[src/rtl/time_of_day_counter_if.sv]
// Key/edit inputs and time outputs of the time-of-day counter.
// The master side drives keys and edit selection; the slave side is the counter.
interface time_of_day_counter_if;
    logic       KeyPlus;
    logic       KeyMinus;
    logic       EditMode;
    logic [2:0] EditPos;
    logic [1:0] screen;
    logic [4:0] hours;
    logic [5:0] minutes;
    logic [5:0] seconds;
    logic       ClkDay;

    modport master (
        output KeyPlus, KeyMinus, EditMode, EditPos, screen,
        input  hours, minutes, seconds, ClkDay
    );

    modport slave (
        input  KeyPlus, KeyMinus, EditMode, EditPos, screen,
        output hours, minutes, seconds, ClkDay
    );
endinterface

[src/rtl/time_of_day_counter.sv]
// Hours/minutes/seconds clock core with a 1 s prescaler, midnight pulse
// and digit-wise key editing on the time screen.
module time_of_day_counter #(
    parameter int unsigned TICK_DIV = 50_000_000
) (
    input  logic                  clk,
    input  logic                  reset,
    time_of_day_counter_if.slave  bus
);

    localparam int unsigned PW = (TICK_DIV > 2) ? $clog2(TICK_DIV) : 1;

    typedef enum logic [1:0] {
        PEND_NONE = 2'd0,
        PEND_INC  = 2'd1,
        PEND_DEC  = 2'd2
    } pend_e;

    pend_e          pend_q, pend_d;
    logic [PW-1:0]  presc_q, presc_d;
    logic [4:0]     hours_q, hours_d;
    logic [5:0]     minutes_q, minutes_d;
    logic [5:0]     seconds_q, seconds_d;
    logic           clkday_q, clkday_d;

    logic           tick_c;
    logic           edit_ok_c;
    logic           apply_c;
    logic           apply_inc_c;

    // Minutes/seconds digit edit: wraps within the digit, no carry into the next field.
    function automatic logic [5:0] ms_edit(input logic [5:0] f, input logic units, input logic inc);
        logic [5:0] u;
        logic [5:0] r;
        u = f % 6'd10;
        if (units) begin
            if (inc) r = (u == 6'd9) ? f - 6'd9 : f + 6'd1;
            else     r = (u == 6'd0) ? f + 6'd9 : f - 6'd1;
        end else begin
            if (inc) r = (f >= 6'd50) ? f - 6'd50 : f + 6'd10;
            else     r = (f <  6'd10) ? f + 6'd50 : f - 6'd10;
        end
        return r;
    endfunction

    // Hours digit edit, clamped so the result always stays within 0..23.
    function automatic logic [4:0] hr_edit(input logic [4:0] h, input logic units, input logic inc);
        logic [4:0] u;
        logic [4:0] t;
        logic [4:0] r;
        u = h % 5'd10;
        t = h / 5'd10;
        if (units) begin
            if (inc) r = (u == 5'd9 || h == 5'd23) ? h - u : h + 5'd1;
            else     r = (u == 5'd0) ? ((t == 5'd2) ? h + 5'd3 : h + 5'd9) : h - 5'd1;
        end else begin
            if (inc) r = (h >= 5'd20) ? h - 5'd20 : ((h + 5'd10 > 5'd23) ? 5'd23 : h + 5'd10);
            else     r = (h <  5'd10) ? ((h + 5'd20 > 5'd23) ? 5'd23 : h + 5'd20) : h - 5'd10;
        end
        return r;
    endfunction

    assign tick_c    = !bus.EditMode && (presc_q == PW'(TICK_DIV - 1));
    assign edit_ok_c = bus.EditMode && (bus.screen == 2'd0) && (bus.EditPos <= 3'd5);

    always_ff @(posedge clk or negedge reset) begin
        if (!reset) begin
            pend_q    <= PEND_NONE;
            presc_q   <= '0;
            hours_q   <= 5'd12;
            minutes_q <= 6'd0;
            seconds_q <= 6'd0;
            clkday_q  <= 1'b0;
        end else begin
            pend_q    <= pend_d;
            presc_q   <= presc_d;
            hours_q   <= hours_d;
            minutes_q <= minutes_d;
            seconds_q <= seconds_d;
            clkday_q  <= clkday_d;
        end
    end

    // Pending-edit FSM: latch the key while held, apply once on release.
    always_comb begin
        pend_d      = pend_q;
        apply_c     = 1'b0;
        apply_inc_c = 1'b0;
        if (!bus.KeyPlus) begin
            pend_d = edit_ok_c ? PEND_INC : PEND_NONE;
        end else if (!bus.KeyMinus) begin
            pend_d = edit_ok_c ? PEND_DEC : PEND_NONE;
        end else begin
            apply_c     = edit_ok_c && (pend_q != PEND_NONE);
            apply_inc_c = (pend_q == PEND_INC);
            pend_d      = PEND_NONE;
        end
    end

    // Time datapath: tick-driven counting or a single digit edit.
    always_comb begin
        presc_d   = presc_q;
        hours_d   = hours_q;
        minutes_d = minutes_q;
        seconds_d = seconds_q;
        clkday_d  = 1'b0;

        if (bus.EditMode || tick_c) presc_d = '0;
        else                        presc_d = presc_q + PW'(1);

        if (tick_c) begin
            if (seconds_q == 6'd59) begin
                seconds_d = 6'd0;
                if (minutes_q == 6'd59) begin
                    minutes_d = 6'd0;
                    if (hours_q == 5'd23) begin
                        hours_d  = 5'd0;
                        clkday_d = 1'b1;
                    end else begin
                        hours_d = hours_q + 5'd1;
                    end
                end else begin
                    minutes_d = minutes_q + 6'd1;
                end
            end else begin
                seconds_d = seconds_q + 6'd1;
            end
        end else if (apply_c) begin
            case (bus.EditPos)
                3'd0:    hours_d   = hr_edit(hours_q, 1'b0, apply_inc_c);
                3'd1:    hours_d   = hr_edit(hours_q, 1'b1, apply_inc_c);
                3'd2:    minutes_d = ms_edit(minutes_q, 1'b0, apply_inc_c);
                3'd3:    minutes_d = ms_edit(minutes_q, 1'b1, apply_inc_c);
                3'd4:    seconds_d = ms_edit(seconds_q, 1'b0, apply_inc_c);
                3'd5:    seconds_d = ms_edit(seconds_q, 1'b1, apply_inc_c);
                default: ;
            endcase
        end
    end

    assign bus.hours   = hours_q;
    assign bus.minutes = minutes_q;
    assign bus.seconds = seconds_q;
    assign bus.ClkDay  = clkday_q;

endmodule

[src/flat_wrapper.sv]
// flat-port wrapper written by rule: the top's interface ports become plain ports
module time_of_day_counter_flat 
#(
    parameter int unsigned TICK_DIV = 50_000_000
)
  (clk, reset, bus_KeyPlus, bus_KeyMinus, bus_EditMode, bus_EditPos, bus_screen, bus_hours, bus_minutes, bus_seconds, bus_ClkDay);
  time_of_day_counter_if bus_i ();
  input  logic clk;
  input  logic reset;
  input wire logic [$bits(bus_i.KeyPlus)-1:0] bus_KeyPlus;
  input wire logic [$bits(bus_i.KeyMinus)-1:0] bus_KeyMinus;
  input wire logic [$bits(bus_i.EditMode)-1:0] bus_EditMode;
  input wire logic [$bits(bus_i.EditPos)-1:0] bus_EditPos;
  input wire logic [$bits(bus_i.screen)-1:0] bus_screen;
  output wire logic [$bits(bus_i.hours)-1:0] bus_hours;
  output wire logic [$bits(bus_i.minutes)-1:0] bus_minutes;
  output wire logic [$bits(bus_i.seconds)-1:0] bus_seconds;
  output wire logic [$bits(bus_i.ClkDay)-1:0] bus_ClkDay;
  assign bus_i.KeyPlus = bus_KeyPlus;
  assign bus_i.KeyMinus = bus_KeyMinus;
  assign bus_i.EditMode = bus_EditMode;
  assign bus_i.EditPos = bus_EditPos;
  assign bus_i.screen = bus_screen;
  assign bus_hours = bus_i.hours;
  assign bus_minutes = bus_i.minutes;
  assign bus_seconds = bus_i.seconds;
  assign bus_ClkDay = bus_i.ClkDay;
  time_of_day_counter #(.TICK_DIV(TICK_DIV)) u_core (.clk(clk), .reset(reset), .bus(bus_i));
endmodule
[config.mk]
export PLATFORM = asap7
export DESIGN_NAME = time_of_day_counter_flat
export DESIGN_NICKNAME = d
export VERILOG_FILES = /design/src/rtl/time_of_day_counter_if.sv /design/src/rtl/time_of_day_counter.sv /design/src/flat_wrapper.sv
export SDC_FILE = /design/constraint.sdc
export NUM_CORES = 1
export LEC_CHECK = 0
export BUFFER_PORTS_ARGS = -buffer_cell BUFx2_ASAP7_75t_R
export CORE_MARGIN = 1.5
export CORE_UTILIZATION = 55
export CORNER = WC
export DETAILED_ROUTE_END_ITERATION = 10
export GPL_ROUTABILITY_DRIVEN = 0
export PLACE_DENSITY_LB_ADDON = 0.05
export SLEW_MARGIN = 15
export SYNTH_ARGS = -nofsm -noshare
export SYNTH_HDL_FRONTEND = slang
export SYNTH_SLANG_ARGS = --single-unit
[constraint.sdc]
# times in ps, capacitances in fF
create_clock -name clk -period 1760 [get_ports clk]
set_clock_uncertainty 5 [all_clocks]
set_input_delay 352 -clock clk [delete_from_list [all_inputs] [get_ports clk]]
set_output_delay 352 -clock clk [all_outputs]
set_load 0.5 [all_outputs]
[asap7_excerpts/config.mk]
# From asap7/config.mk (excerpt)
# A value set with ?= is a default, which the design's own settings replace.
export DONT_USE_CELLS          = *x1p*_ASAP7* *xp*_ASAP7*
export DONT_USE_CELLS          += SDF* ICG*
export IO_PLACER_H             ?= M4
export IO_PLACER_V             ?= M5
export PLACE_DENSITY ?= 0.60
export MIN_ROUTING_LAYER       ?= M2
export MIN_CLK_ROUTING_LAYER   ?= M4
export MAX_ROUTING_LAYER       ?= M7
[asap7_excerpts/tech.lef]
# From asap7/lef/asap7_tech_1x_201209.lef (excerpt)
LAYER M2
  TYPE ROUTING ;
  DIRECTION HORIZONTAL ;
  WIDTH 0.018 ;
  PITCH 0.045 0.036 ;
END M2
LAYER M3
  TYPE ROUTING ;
  DIRECTION VERTICAL ;
  PITCH 0.036 ;
  WIDTH 0.018 ;
END M3
LAYER M4
  TYPE ROUTING ;
  DIRECTION HORIZONTAL ;
  PITCH 0.048 ;
  WIDTH 0.024 ;
END M4
LAYER M5
  TYPE ROUTING ;
  DIRECTION VERTICAL ;
  PITCH 0.048 ;
  WIDTH 0.024 ;
END M5
LAYER M6
  TYPE ROUTING ;
  DIRECTION HORIZONTAL ;
  PITCH 0.064 ;
  WIDTH 0.032 ;
END M6
LAYER M7
  TYPE ROUTING ;
  DIRECTION VERTICAL ;
  PITCH 0.064 ;
  WIDTH 0.032 ;
  TYPE ROUTING ;
  DIRECTION VERTICAL ;
END M7
# From asap7/lef/asap7sc7p5t_28_R_1x_220121a.lef (excerpt)
SITE asap7sc7p5t
  CLASS CORE ;
  SIZE 0.054 BY 0.270 ;
END asap7sc7p5t
[asap7_excerpts/setRC.tcl]
# From asap7/setRC.tcl (excerpt)
# kohm/um and fF/um, for estimates until the routed wires are extracted.
set_layer_rc -layer M2 -resistance 4.62311E-02 -capacitance 1.84542E-01
set_layer_rc -layer M3 -resistance 3.63251E-02 -capacitance 1.53955E-01
set_layer_rc -layer M4 -resistance 2.03083E-02 -capacitance 1.89434E-01
set_layer_rc -layer M5 -resistance 1.93005E-02 -capacitance 1.71593E-01
set_layer_rc -layer M6 -resistance 1.18619E-02 -capacitance 1.76146E-01
set_layer_rc -layer M7 -resistance 1.25311E-02 -capacitance 1.47030E-01
set_wire_rc -signal -resistance 3.23151E-02 -capacitance 1.73323E-01
set_wire_rc -clock -resistance 5.13971E-02 -capacitance 1.44549E-01
[asap7_excerpts/cells.lib]
/* Excerpt of the cell library that the flow read, with its values unchanged. It holds, for a
   selection of cell families, the type with the most instances after synthesis. Some cells of the
   worst setup path after synthesis are included. Some of that path's arcs have their delay table,
   in full. All files have the units and conditions of the first. Everything else is left out. */
/* asap7/lib/NLDM/asap7sc7p5t_AO_RVT_SS_nldm_211120.lib.gz */
library (asap7sc7p5t_AO_RVT_SS_nldm_211120) {
  delay_model : table_lookup;
  capacitive_load_unit (1,ff);
  leakage_power_unit : "1pW";
  time_unit : "1ps";
  voltage_unit : "1V";
  nom_temperature : 100;
  nom_voltage : 0.63;
  operating_conditions (PVT_0P63V_100C) {
    process : 1;
    temperature : 100;
    voltage : 0.63;
  }
  cell (AO21x1_ASAP7_75t_R) {
    area : 0.08748;
    leakage_power () {
      value : 1595.57;
    }
    pin (Y) {
      direction : output;
      function : "(A1 * A2) + (B)";
      max_capacitance : 46.08;
    }
    pin (A1) {
      direction : input;
      capacitance : 0.514506;
    }
    pin (A2) {
      direction : input;
      capacitance : 0.528252;
    }
    pin (B) {
      direction : input;
      capacitance : 0.529141;
    }
  }
}
/* asap7/lib/NLDM/asap7sc7p5t_INVBUF_RVT_SS_nldm_220122.lib.gz */
library (asap7sc7p5t_INVBUF_RVT_SS_nldm_211120) {
  cell (BUFx2_ASAP7_75t_R) {
    area : 0.0729;
    leakage_power () {
      value : 1885.9;
    }
    pin (Y) {
      direction : output;
      function : "A";
      max_capacitance : 92.16;
    }
    pin (A) {
      direction : input;
      capacitance : 0.5065;
    }
  }
}
/* asap7/lib/NLDM/asap7sc7p5t_OA_RVT_SS_nldm_211120.lib.gz */
library (asap7sc7p5t_OA_RVT_SS_nldm_211120) {
  lu_table_template (delay_template_7x7_x1) {
    variable_1 : input_net_transition;
    variable_2 : total_output_net_capacitance;
  }
  cell (OA21x2_ASAP7_75t_R) {
    area : 0.10206;
    leakage_power () {
      value : 2495.68;
    }
    pin (Y) {
      direction : output;
      function : "(A1 * B) + (A2 * B)";
      max_capacitance : 92.16;
      timing () {
        related_pin : "A2";
        timing_sense : positive_unate;
        timing_type : combinational;
        cell_fall (delay_template_7x7_x1) {
          index_1 ("5, 10, 20, 40, 80, 160, 320");
          index_2 ("1.44, 2.88, 5.76, 11.52, 23.04, 46.08, 92.16");
          values ( \
            "36.3542, 41.6425, 50.3107, 65.4492, 93.8916, 149.887, 261.491", \
            "37.5115, 42.8057, 51.4947, 66.6282, 95.089, 151.069, 262.691", \
            "40.2472, 45.5464, 54.2292, 69.3836, 97.8438, 153.856, 265.462", \
            "46.4492, 51.7218, 60.1648, 75.3019, 103.77, 159.76, 271.35", \
            "56.8295, 62.3002, 71.2346, 86.4536, 114.849, 170.728, 282.341", \
            "70.5312, 76.339, 85.5369, 101.148, 129.934, 185.633, 297.183", \
            "88.6394, 95.0506, 104.884, 120.912, 149.792, 206.081, 318.103" \
          );
        }
      }
    }
    pin (A1) {
      direction : input;
      capacitance : 0.513005;
    }
    pin (A2) {
      direction : input;
      capacitance : 0.542924;
    }
    pin (B) {
      direction : input;
      capacitance : 0.531608;
    }
  }
}
/* asap7/lib/NLDM/asap7sc7p5t_SIMPLE_RVT_SS_nldm_211120.lib.gz */
library (asap7sc7p5t_SIMPLE_RVT_SS_nldm_211120) {
  lu_table_template (delay_template_7x7_x1) {
    variable_1 : input_net_transition;
    variable_2 : total_output_net_capacitance;
  }
  cell (AND3x1_ASAP7_75t_R) {
    area : 0.08748;
    leakage_power () {
      value : 1507.8;
    }
    pin (Y) {
      direction : output;
      function : "(A * B * C)";
      max_capacitance : 46.08;
    }
    pin (A) {
      direction : input;
      capacitance : 0.548668;
    }
    pin (B) {
      direction : input;
      capacitance : 0.511133;
    }
    pin (C) {
      direction : input;
      capacitance : 0.510343;
    }
  }
  cell (AND5x1_ASAP7_75t_R) {
    area : 0.11664;
    pin (Y) {
      direction : output;
      function : "(A * B * C * D * E)";
      max_capacitance : 368.64;
      timing () {
        related_pin : "C";
        timing_sense : positive_unate;
        timing_type : combinational;
        cell_rise (delay_template_7x7_x1) {
          index_1 ("5, 10, 20, 40, 80, 160, 320");
          index_2 ("5.76, 11.52, 23.04, 46.08, 92.16, 184.32, 368.64");
          values ( \
            "89.4116, 127.154, 201.08, 348.377, 642.739, 1231.41, 2408.33", \
            "90.6882, 128.454, 202.376, 349.67, 644.028, 1232.57, 2409.67", \
            "92.8636, 130.635, 204.557, 351.849, 646.214, 1234.75, 2411.85", \
            "96.7842, 134.551, 208.469, 355.766, 650.126, 1238.67, 2415.77", \
            "104.149, 141.918, 215.864, 363.152, 657.514, 1246.27, 2423.16", \
            "116.25, 154.541, 228.599, 375.912, 670.281, 1258.82, 2435.92", \
            "133.539, 172.01, 246.574, 394.258, 688.609, 1277.22, 2454.21" \
          );
        }
      }
    }
    pin (A) {
      direction : input;
      capacitance : 0.481024;
    }
    pin (B) {
      direction : input;
      capacitance : 0.433086;
    }
    pin (C) {
      direction : input;
      capacitance : 0.431762;
    }
    pin (D) {
      direction : input;
      capacitance : 0.431474;
    }
    pin (E) {
      direction : input;
      capacitance : 0.469494;
    }
  }
  cell (NAND2x1_ASAP7_75t_R) {
    area : 0.08748;
    pin (Y) {
      direction : output;
      function : "(!A) + (!B)";
      max_capacitance : 46.08;
      timing () {
        related_pin : "A";
        timing_sense : negative_unate;
        timing_type : combinational;
        cell_fall (delay_template_7x7_x1) {
          index_1 ("5, 10, 20, 40, 80, 160, 320");
          index_2 ("0.72, 1.44, 2.88, 5.76, 11.52, 23.04, 46.08");
          values ( \
            "10.402, 13.6025, 19.934, 32.554, 57.7606, 108.158, 208.919", \
            "12.0322, 15.2586, 21.6163, 34.2424, 59.4611, 109.865, 210.637", \
            "14.6827, 18.1063, 24.5065, 37.1576, 62.3612, 112.783, 213.525", \
            "18.3263, 22.4295, 29.7093, 42.6, 67.7948, 118.3, 218.948", \
            "23.3257, 28.7459, 37.6811, 52.6073, 78.271, 128.941, 229.611", \
            "28.8695, 36.6375, 48.7152, 67.6634, 98.083, 150.588, 250.867", \
            "33.6787, 45.0014, 62.3365, 88.6727, 127.749, 188.975, 294.827" \
          );
        }
      }
    }
    pin (A) {
      direction : input;
      capacitance : 0.924899;
    }
    pin (B) {
      direction : input;
      capacitance : 0.924444;
    }
  }
}
; Yosys cells after proc, flatten, opt, wreduce, memory -nomap -nowiden
; Index checks and enable logic that the tools add are counted.
[op_classes]
muxes = 49
div = 4
n_reduce_logical = 20
eq_ne = 16
addsub = 26
order_cmp = 9
[ops]
columns = op, count
row1 = 6-bit 2-to-1 mux, 19
row2 = 5-bit 2-to-1 mux, 14
row3 = 26-bit by 1-bit adder with 26-bit output (second input constant), 1
row4 = 26-bit equality test (second input constant), 1
row5 = 26-bit 2-to-1 mux, 1
row6 = 6-bit by 4-bit adder with 6-bit output (second input constant), 4
row7 = 6-bit one-hot mux with 2 select lines, 2
row8 = 6-bit by 4-bit subtractor with 6-bit output (second input constant), 4
row9 = 6-bit by 1-bit adder with 6-bit output (second input constant), 2
row10 = 6-bit adder (second input constant), 2
row11 = 6-bit by 4-bit equality test with 1-bit output (second input constant), 2
row12 = 6-bit equality test (second input constant), 2
row13 = 6-bit greater-or-equal comparator (second input constant), 2
row14 = 6-bit logical NOT, 2
row15 = 6-bit by 4-bit less-than comparator with 1-bit output (second input constant), 2
row16 = 6-bit by 4-bit remainder unit with 6-bit output (second input constant), 2
row17 = 6-bit by 1-bit subtractor with 6-bit output (second input constant), 2
row18 = 6-bit subtractor (second input constant), 2
row19 = 5-bit by 4-bit adder with 5-bit output (second input constant), 2
row20 = 5-bit greater-than comparator (second input constant), 2
row21 = 5-bit one-hot mux with 2 select lines, 1
row22 = 1-bit 2-to-1 mux, 9
row23 = 3-bit nonzero test, 3
row24 = 3-bit by 2-bit equality test with 1-bit output (second input constant), 2
row25 = other kinds (30), 39
[word_totals]
register_bits = 46
out_inout_bits = 18
input_bits = 10

; Logic depth before layout (Yosys ltp)
[logic_depth]
word_depth = 8
depth_mapped = 10

; Least setup slack after synthesis
; No wires, ideal clock.
[synth_timing]
kind = in2reg
from = in bus_EditMode
to = reg u_core.seconds_q[2] (netlist: u_core.bus.seconds[2])
arrival_ps = 718.2
slack_ps = 1002.3
required_time_ps = 1720.5
n_path_buf = 2
setup_ps = 34.5
path_stages = 9
cell_sequence = INVx1 -> AND4x1 -> AND5x1 -> BUFx2 -> BUFx2 -> NAND2x1 -> OA21x2 -> OAI22x1 -> AO21x1
[synth_via]
elab_chain_cells = 7
elab_cells_between_ends = 11
cone_classes = mux: 3 / reduce/logical: 8
[synth_lines]
columns = element, line
row1 = from (decl), flat_wrapper.sv:12  ; input wire logic [$bits(bus_i.EditMode)-1:0] bus_EditMode;
row2 = 1-bit logical AND (2 in series), time_of_day_counter.sv:64  ; assign edit_ok_c = bus.EditMode && (bus.screen == 2'd0) && (bus.EditPos <= 3'd5);
row3 = 1-bit logical AND, time_of_day_counter.sv:94  ; apply_c = edit_ok_c && (pend_q != PEND_NONE);
row4 = 1-bit 2-to-1 mux, time_of_day_counter.sv:91  ; end else if (!bus.KeyMinus) begin
row5 = 1-bit 2-to-1 mux, time_of_day_counter.sv:89  ; if (!bus.KeyPlus) begin
row6 = 2-bit nonzero test (no source line), n/a
row7 = 2-bit AND reduction (no source line), n/a
row8 = to (signal assigned), time_of_day_counter.sv:79  ; seconds_q <= seconds_d;
row9 = to (decl), time_of_day_counter.sv:23  ; logic [5:0] seconds_q, seconds_d;
; Several ways; a longest one is shown, not always the timed one.
; A chain may end at the register's enable or synchronous reset.

; Final worst setup path
[layout_timing]
from = in bus_KeyPlus
to = reg u_core.seconds_q[3] (netlist: u_core.bus.seconds[3])
[layout_via]
elab_chain_cells = 5
elab_cells_between_ends = 9
cone_classes = mux: 7 / reduce/logical: 2
[layout_lines]
columns = element, line
row1 = from (decl), flat_wrapper.sv:10  ; input wire logic [$bits(bus_i.KeyPlus)-1:0] bus_KeyPlus;
row2 = 1-bit 2-to-1 mux, time_of_day_counter.sv:89
row3 = "6-bit 2-to-1 mux, on equally long branches", "time_of_day_counter.sv:37, time_of_day_counter.sv:40"
row4 = 6-bit one-hot mux with 2 select lines, time_of_day_counter.sv:129  ; case (bus.EditPos)
row5 = 6-bit 2-to-1 mux, time_of_day_counter.sv:128  ; end else if (apply_c) begin
row6 = 6-bit 2-to-1 mux, time_of_day_counter.sv:111  ; if (tick_c) begin
; Several ways; a longest one is shown, not always the timed one. The select of a mux whose other input is x is not followed.

; The excerpt's cells in the synthesized netlist
[synth_cells_by_type]
columns = cell_type, count, area_um2
row1 = BUFx2, 62, 4.520
row2 = AND3x1, 58, 5.074
row3 = OA21x2, 51, 5.205
row4 = AO21x1, 50, 4.374
row5 = NAND2x1, 40, 3.499
row6 = AND5x1, 10, 1.166
row7 = types not in the excerpt (33), 396, 54.704
row8 = total, 667, 78.542

; Worst setup path after synthesis, arc by arc
; No wires, ideal clock.
[synth_path_start]
kind = in2reg
input_arrival_ps = 352.0
[synth_arcs]
columns = cell_type, pins, edge_in_out, input_slew_ps, fanout, load_fF, arc_delay_ps
row1 = INVx1, A -> Y, fall -> rise, 0.0, 7, 3.57, 26.5
row2 = AND4x1, A -> Y, rise -> rise, 54.1, 2, 0.94, 53.8
row3 = AND5x1, C -> Y, rise -> rise, 27.0, 3, 1.44, 65.9
row4 = BUFx2, A -> Y, rise -> rise, 35.7, 10, 5.76, 50.2
row5 = BUFx2, A -> Y, rise -> rise, 46.5, 10, 7.26, 58.2
row6 = NAND2x1, A -> Y, rise -> fall, 57.1, 2, 1.57, 25.8
row7 = OA21x2, A2 -> Y, fall -> fall, 27.6, 1, 1.12, 41.4
row8 = OAI22x1, A2 -> Y, fall -> rise, 17.1, 1, 0.53, 17.6
row9 = AO21x1, B -> Y, rise -> rise, 30.7, 1, 0.53, 26.7
[synth_path_end]
arrival_ps = 718.2
required_time_ps = 1720.5
slack_ps = 1002.3

==> results.cfg <==
[pwr]
p_comb_frac = 0.269
clkPwrFrac = 0.352
ir_drop_mv = 0.306
leakage_uw = 1.10
power.share.sequential = 0.379
p_per_area_nw_per_um2 = 514
p_int_uw = 26.9
p_switching_uw = 14.5
sw_frac_of_total = 0.341

[floorplanning]
rows = 43
die_w_um = 15.0
initial_core_util = 0.567
fp.dieH_um = 15.0
ioPinCount = 28
core-area_um2 = 139
die-area_um2 = 224

[sta]
worst_pin_slew_ps = 233
relSlewSlack = 0.271
setup_viol = 0
min_period_ps = 824
final-max-slew-violation-count = 0
fmax_mhz = 1210
finalHoldViolCount = 0
hold_slack_ps = 101
rsz0062_at_grt = no
fin_tns_setup_ps = 0
post-route-period-util = 0.468

[yosys]
synth_warnings = 1
yosysSeqAreaShare = 0.222
syn_inst = 667
syn-cell-area_um2 = 78.5
synth.most_common_cell = BUFx2
async_flop_share = 1.00
synth_common_cells = BUFx2 (62), AND3x1 (58), OA21x2 (51), AO21x1 (50), DFFASRHQNx1 (46)
yosys-top-cells-area = DFFASRHQNx1 (22%), OA21x2 (6.6%), AND3x1 (6.5%), BUFx2 (5.8%), AO21x1 (5.6%)
avgSynthCellArea_um2 = 0.118
ys.flop_type = DFFASRHQNx1
ys_ff_latch = 46
synth.distinct_cells = 39
synth_top_area_share = 0.222
yosysTopAreaCell = DFFASRHQNx1

[hold_path]
hold_depth = 2
hp-class = reg2reg
worstHoldStart = u_core.presc_q[15]
hold_end = u_core.presc_q[15]

[clock_network]
path_clk_slew_ps = 44
cts_buffers = 5
clock_latency_ps = 86
cts_num_sinks = 46
clockBufferDepth = 2
h-tree-depth = 2
cts_setup_buffers = 0
ctsHoldBuffers = 0
cts_tree = done
cts_resized = 0
root_buffer = BUFx4

[global_route]
grt_pass1_vias = 5674
grt_first_pass_wirelength_um = 2820
track_usage = 0.0917
grt_max_degree = 36
grt-ovfl-total = 0

[routing]
wirelength_um = 1770
wl_per_cell_um = 2.24
viasPerCell = 8.30
antenna_left = 0
first_iter_violations = 246
drtPass1Iterations = 4
dr_total_vias = 6540
drc = 0

[critical_path]
arrival_ps = 868
r2r-end = u_core.bus.hours[2]
ff2ff_path_depth = 8
path_cells = BUFx2, NAND2x1, OR3x1, BUFx2, OA211x2, OA21x2, OR4x1, OA211x2, AOI22x1
crit_buf_inv = 2
r2r_start = u_core.presc_q[0]
start_kind = primary input
crit_required_ps = 1804
cpPeakStageDelay_ps = 99
worst_setup_path_end_kind = flip-flop
slowest_stage = BUFx2
worst-setup-path-type = in2reg
r2r_setup_slack_ps = 1061
cp_top_family = compound AO/OA/AOI/OAI gates
critPathMaxFanout = 27

[final_layout]
diodes = 0
fin_nets = 712
final.fill_count = 822
syn_to_final_growth_pct = 5.14
drive_gt1_frac = 0.323

[job]
drv_cap = 0

[run_status]
outcome = finished clean

[placement]
dp_hpwl_um = 1210
io_buffer_count = 27
==> worst register-to-register path: stages (launching register included) <==
cell	delay, ps
DFFASRHQNx1	124
OR5x1	113
NOR3x1	47
AND5x1	66
BUFx2	99
INVx1	81
OR3x1	58
OA211x2	56
AOI21x1	20
==> kinds of logic (layout without fill, tap and decap cells) <==
logic type / after synthesis / after routing / share of synthesized area
other: 1 / 46 / 0.000557
DFF: 46 / 46 / 0.222
and+or+nand+nor: 279 / 279 / 0.325
xor gates and xnor gates: 29 / 29 / 0.0594
buffers and inverters: 101 / 91 / 0.0798
AOI/OAI and AO/OA: 208 / 208 / 0.308
adders and majority gates: 3 / 3 / 0.00594
==> final cells by class <==
cell class | count | area [µm²] | area share
Inverter | 38 | 1.66 | 0.0201
Tie cell | 46 | 2.01 | 0.0244
Multi-Input combinational cell | 519 | 54.8 | 0.663
Sequential cell | 46 | 17.4 | 0.211
Tap cell | 86 | 2.51 | 0.0304
Clock buffer | 7 | 0.787 | 0.00953
Timing Repair Buffer | 45 | 3.28 | 0.0397
Clock inverter | 1 | 0.102 | 0.00124
==> worst max path at each step <==
| stage | startpoint | end | slack, ps | cells past startpoint |
|---|---|---|---|---|
| after CTS | bus_KeyPlus | u_core.bus.seconds[3] | 949 | 9 |
| final | bus_KeyPlus | u_core.bus.seconds[3] | 936 | 9 |
| after global placement | bus_KeyPlus | u_core.bus.seconds[3] | 860 | 9 |
| after detailed placement | bus_KeyPlus | u_core.bus.seconds[3] | 855 | 9 |
| after global routing | bus_KeyPlus | u_core.bus.seconds[3] | 931 | 9 |
| after floorplan | bus_EditMode | u_core.bus.seconds[2] | 1002 | 9 |
==> power groups by stage <==
| stage | sequential (µW) | clock, µW | combinational, µW |
|---|---|---|---|
| floorplan | 16.6 | 0 | 9.56 |
| global placement | 16.6 | 0 | 11.2 |
| detailed placement | 16.6 | 0 | 11.3 |
| CTS | 16.1 | 15.1 | 11.3 |
| global route | 16.1 | 15.8 | 11.9 |
| finish | 16.1 | 15.0 | 11.4 |
==> through the flow <==
step	power (µW)	area, µm²	setup slack [ps]	std cells	util
after floorplan	26.2	80.5	1002	712	-
after global placement	27.8	81.7	860	780	0.590
after detailed placement	27.9	81.7	855	780	0.590
after CTS	42.5	82.6	949	788	0.596
after global routing	43.9	82.6	931	788	0.596
final	42.5	82.6	936	788	0.596
==> flip-flops by register name (all words and copies together) (netlist names) <==
register,cells
u_core.bus.ClkDay,1
u_core.bus.hours,5
u_core.bus.minutes,6
u_core.bus.seconds,6
u_core.pend_q,2
u_core.presc_q,26
==> layer usage <==
| metal | wire length [µm] | track usage | vias to the layer above |
|---|---|---|---|
| M1 | - | - | 2455 |
| M2 | 651 | 0.220 | 3628 |
| M3 | 917 | 0.194 | 431 |
| M5 | 19 | 0.00851 | 0 |
| M7 | 0 | 0 | - |
| M4 | 176 | 0.0185 | 26 |
| M6 | 0 | 0 | 0 |
==> cell usage in the layout (no fill, tap or decap), types with 12 or more instances in the layout <==
cell,n
NOR2x1,34
DFFASRHQNx1,46
OAI21x1,14
NAND2x1,40
OR3x1,43
TIEHIx1,46
INVx1,38
AO21x1,50
BUFx2,46
AO221x1,16
XOR2x2,12
AND2x2,37
OA21x2,51
OR4x1,12
XNOR2x2,16
OR2x2,20
AND3x1,58
AND4x1,15
OA211x2,26
Power figures use the tool's default switching activity.
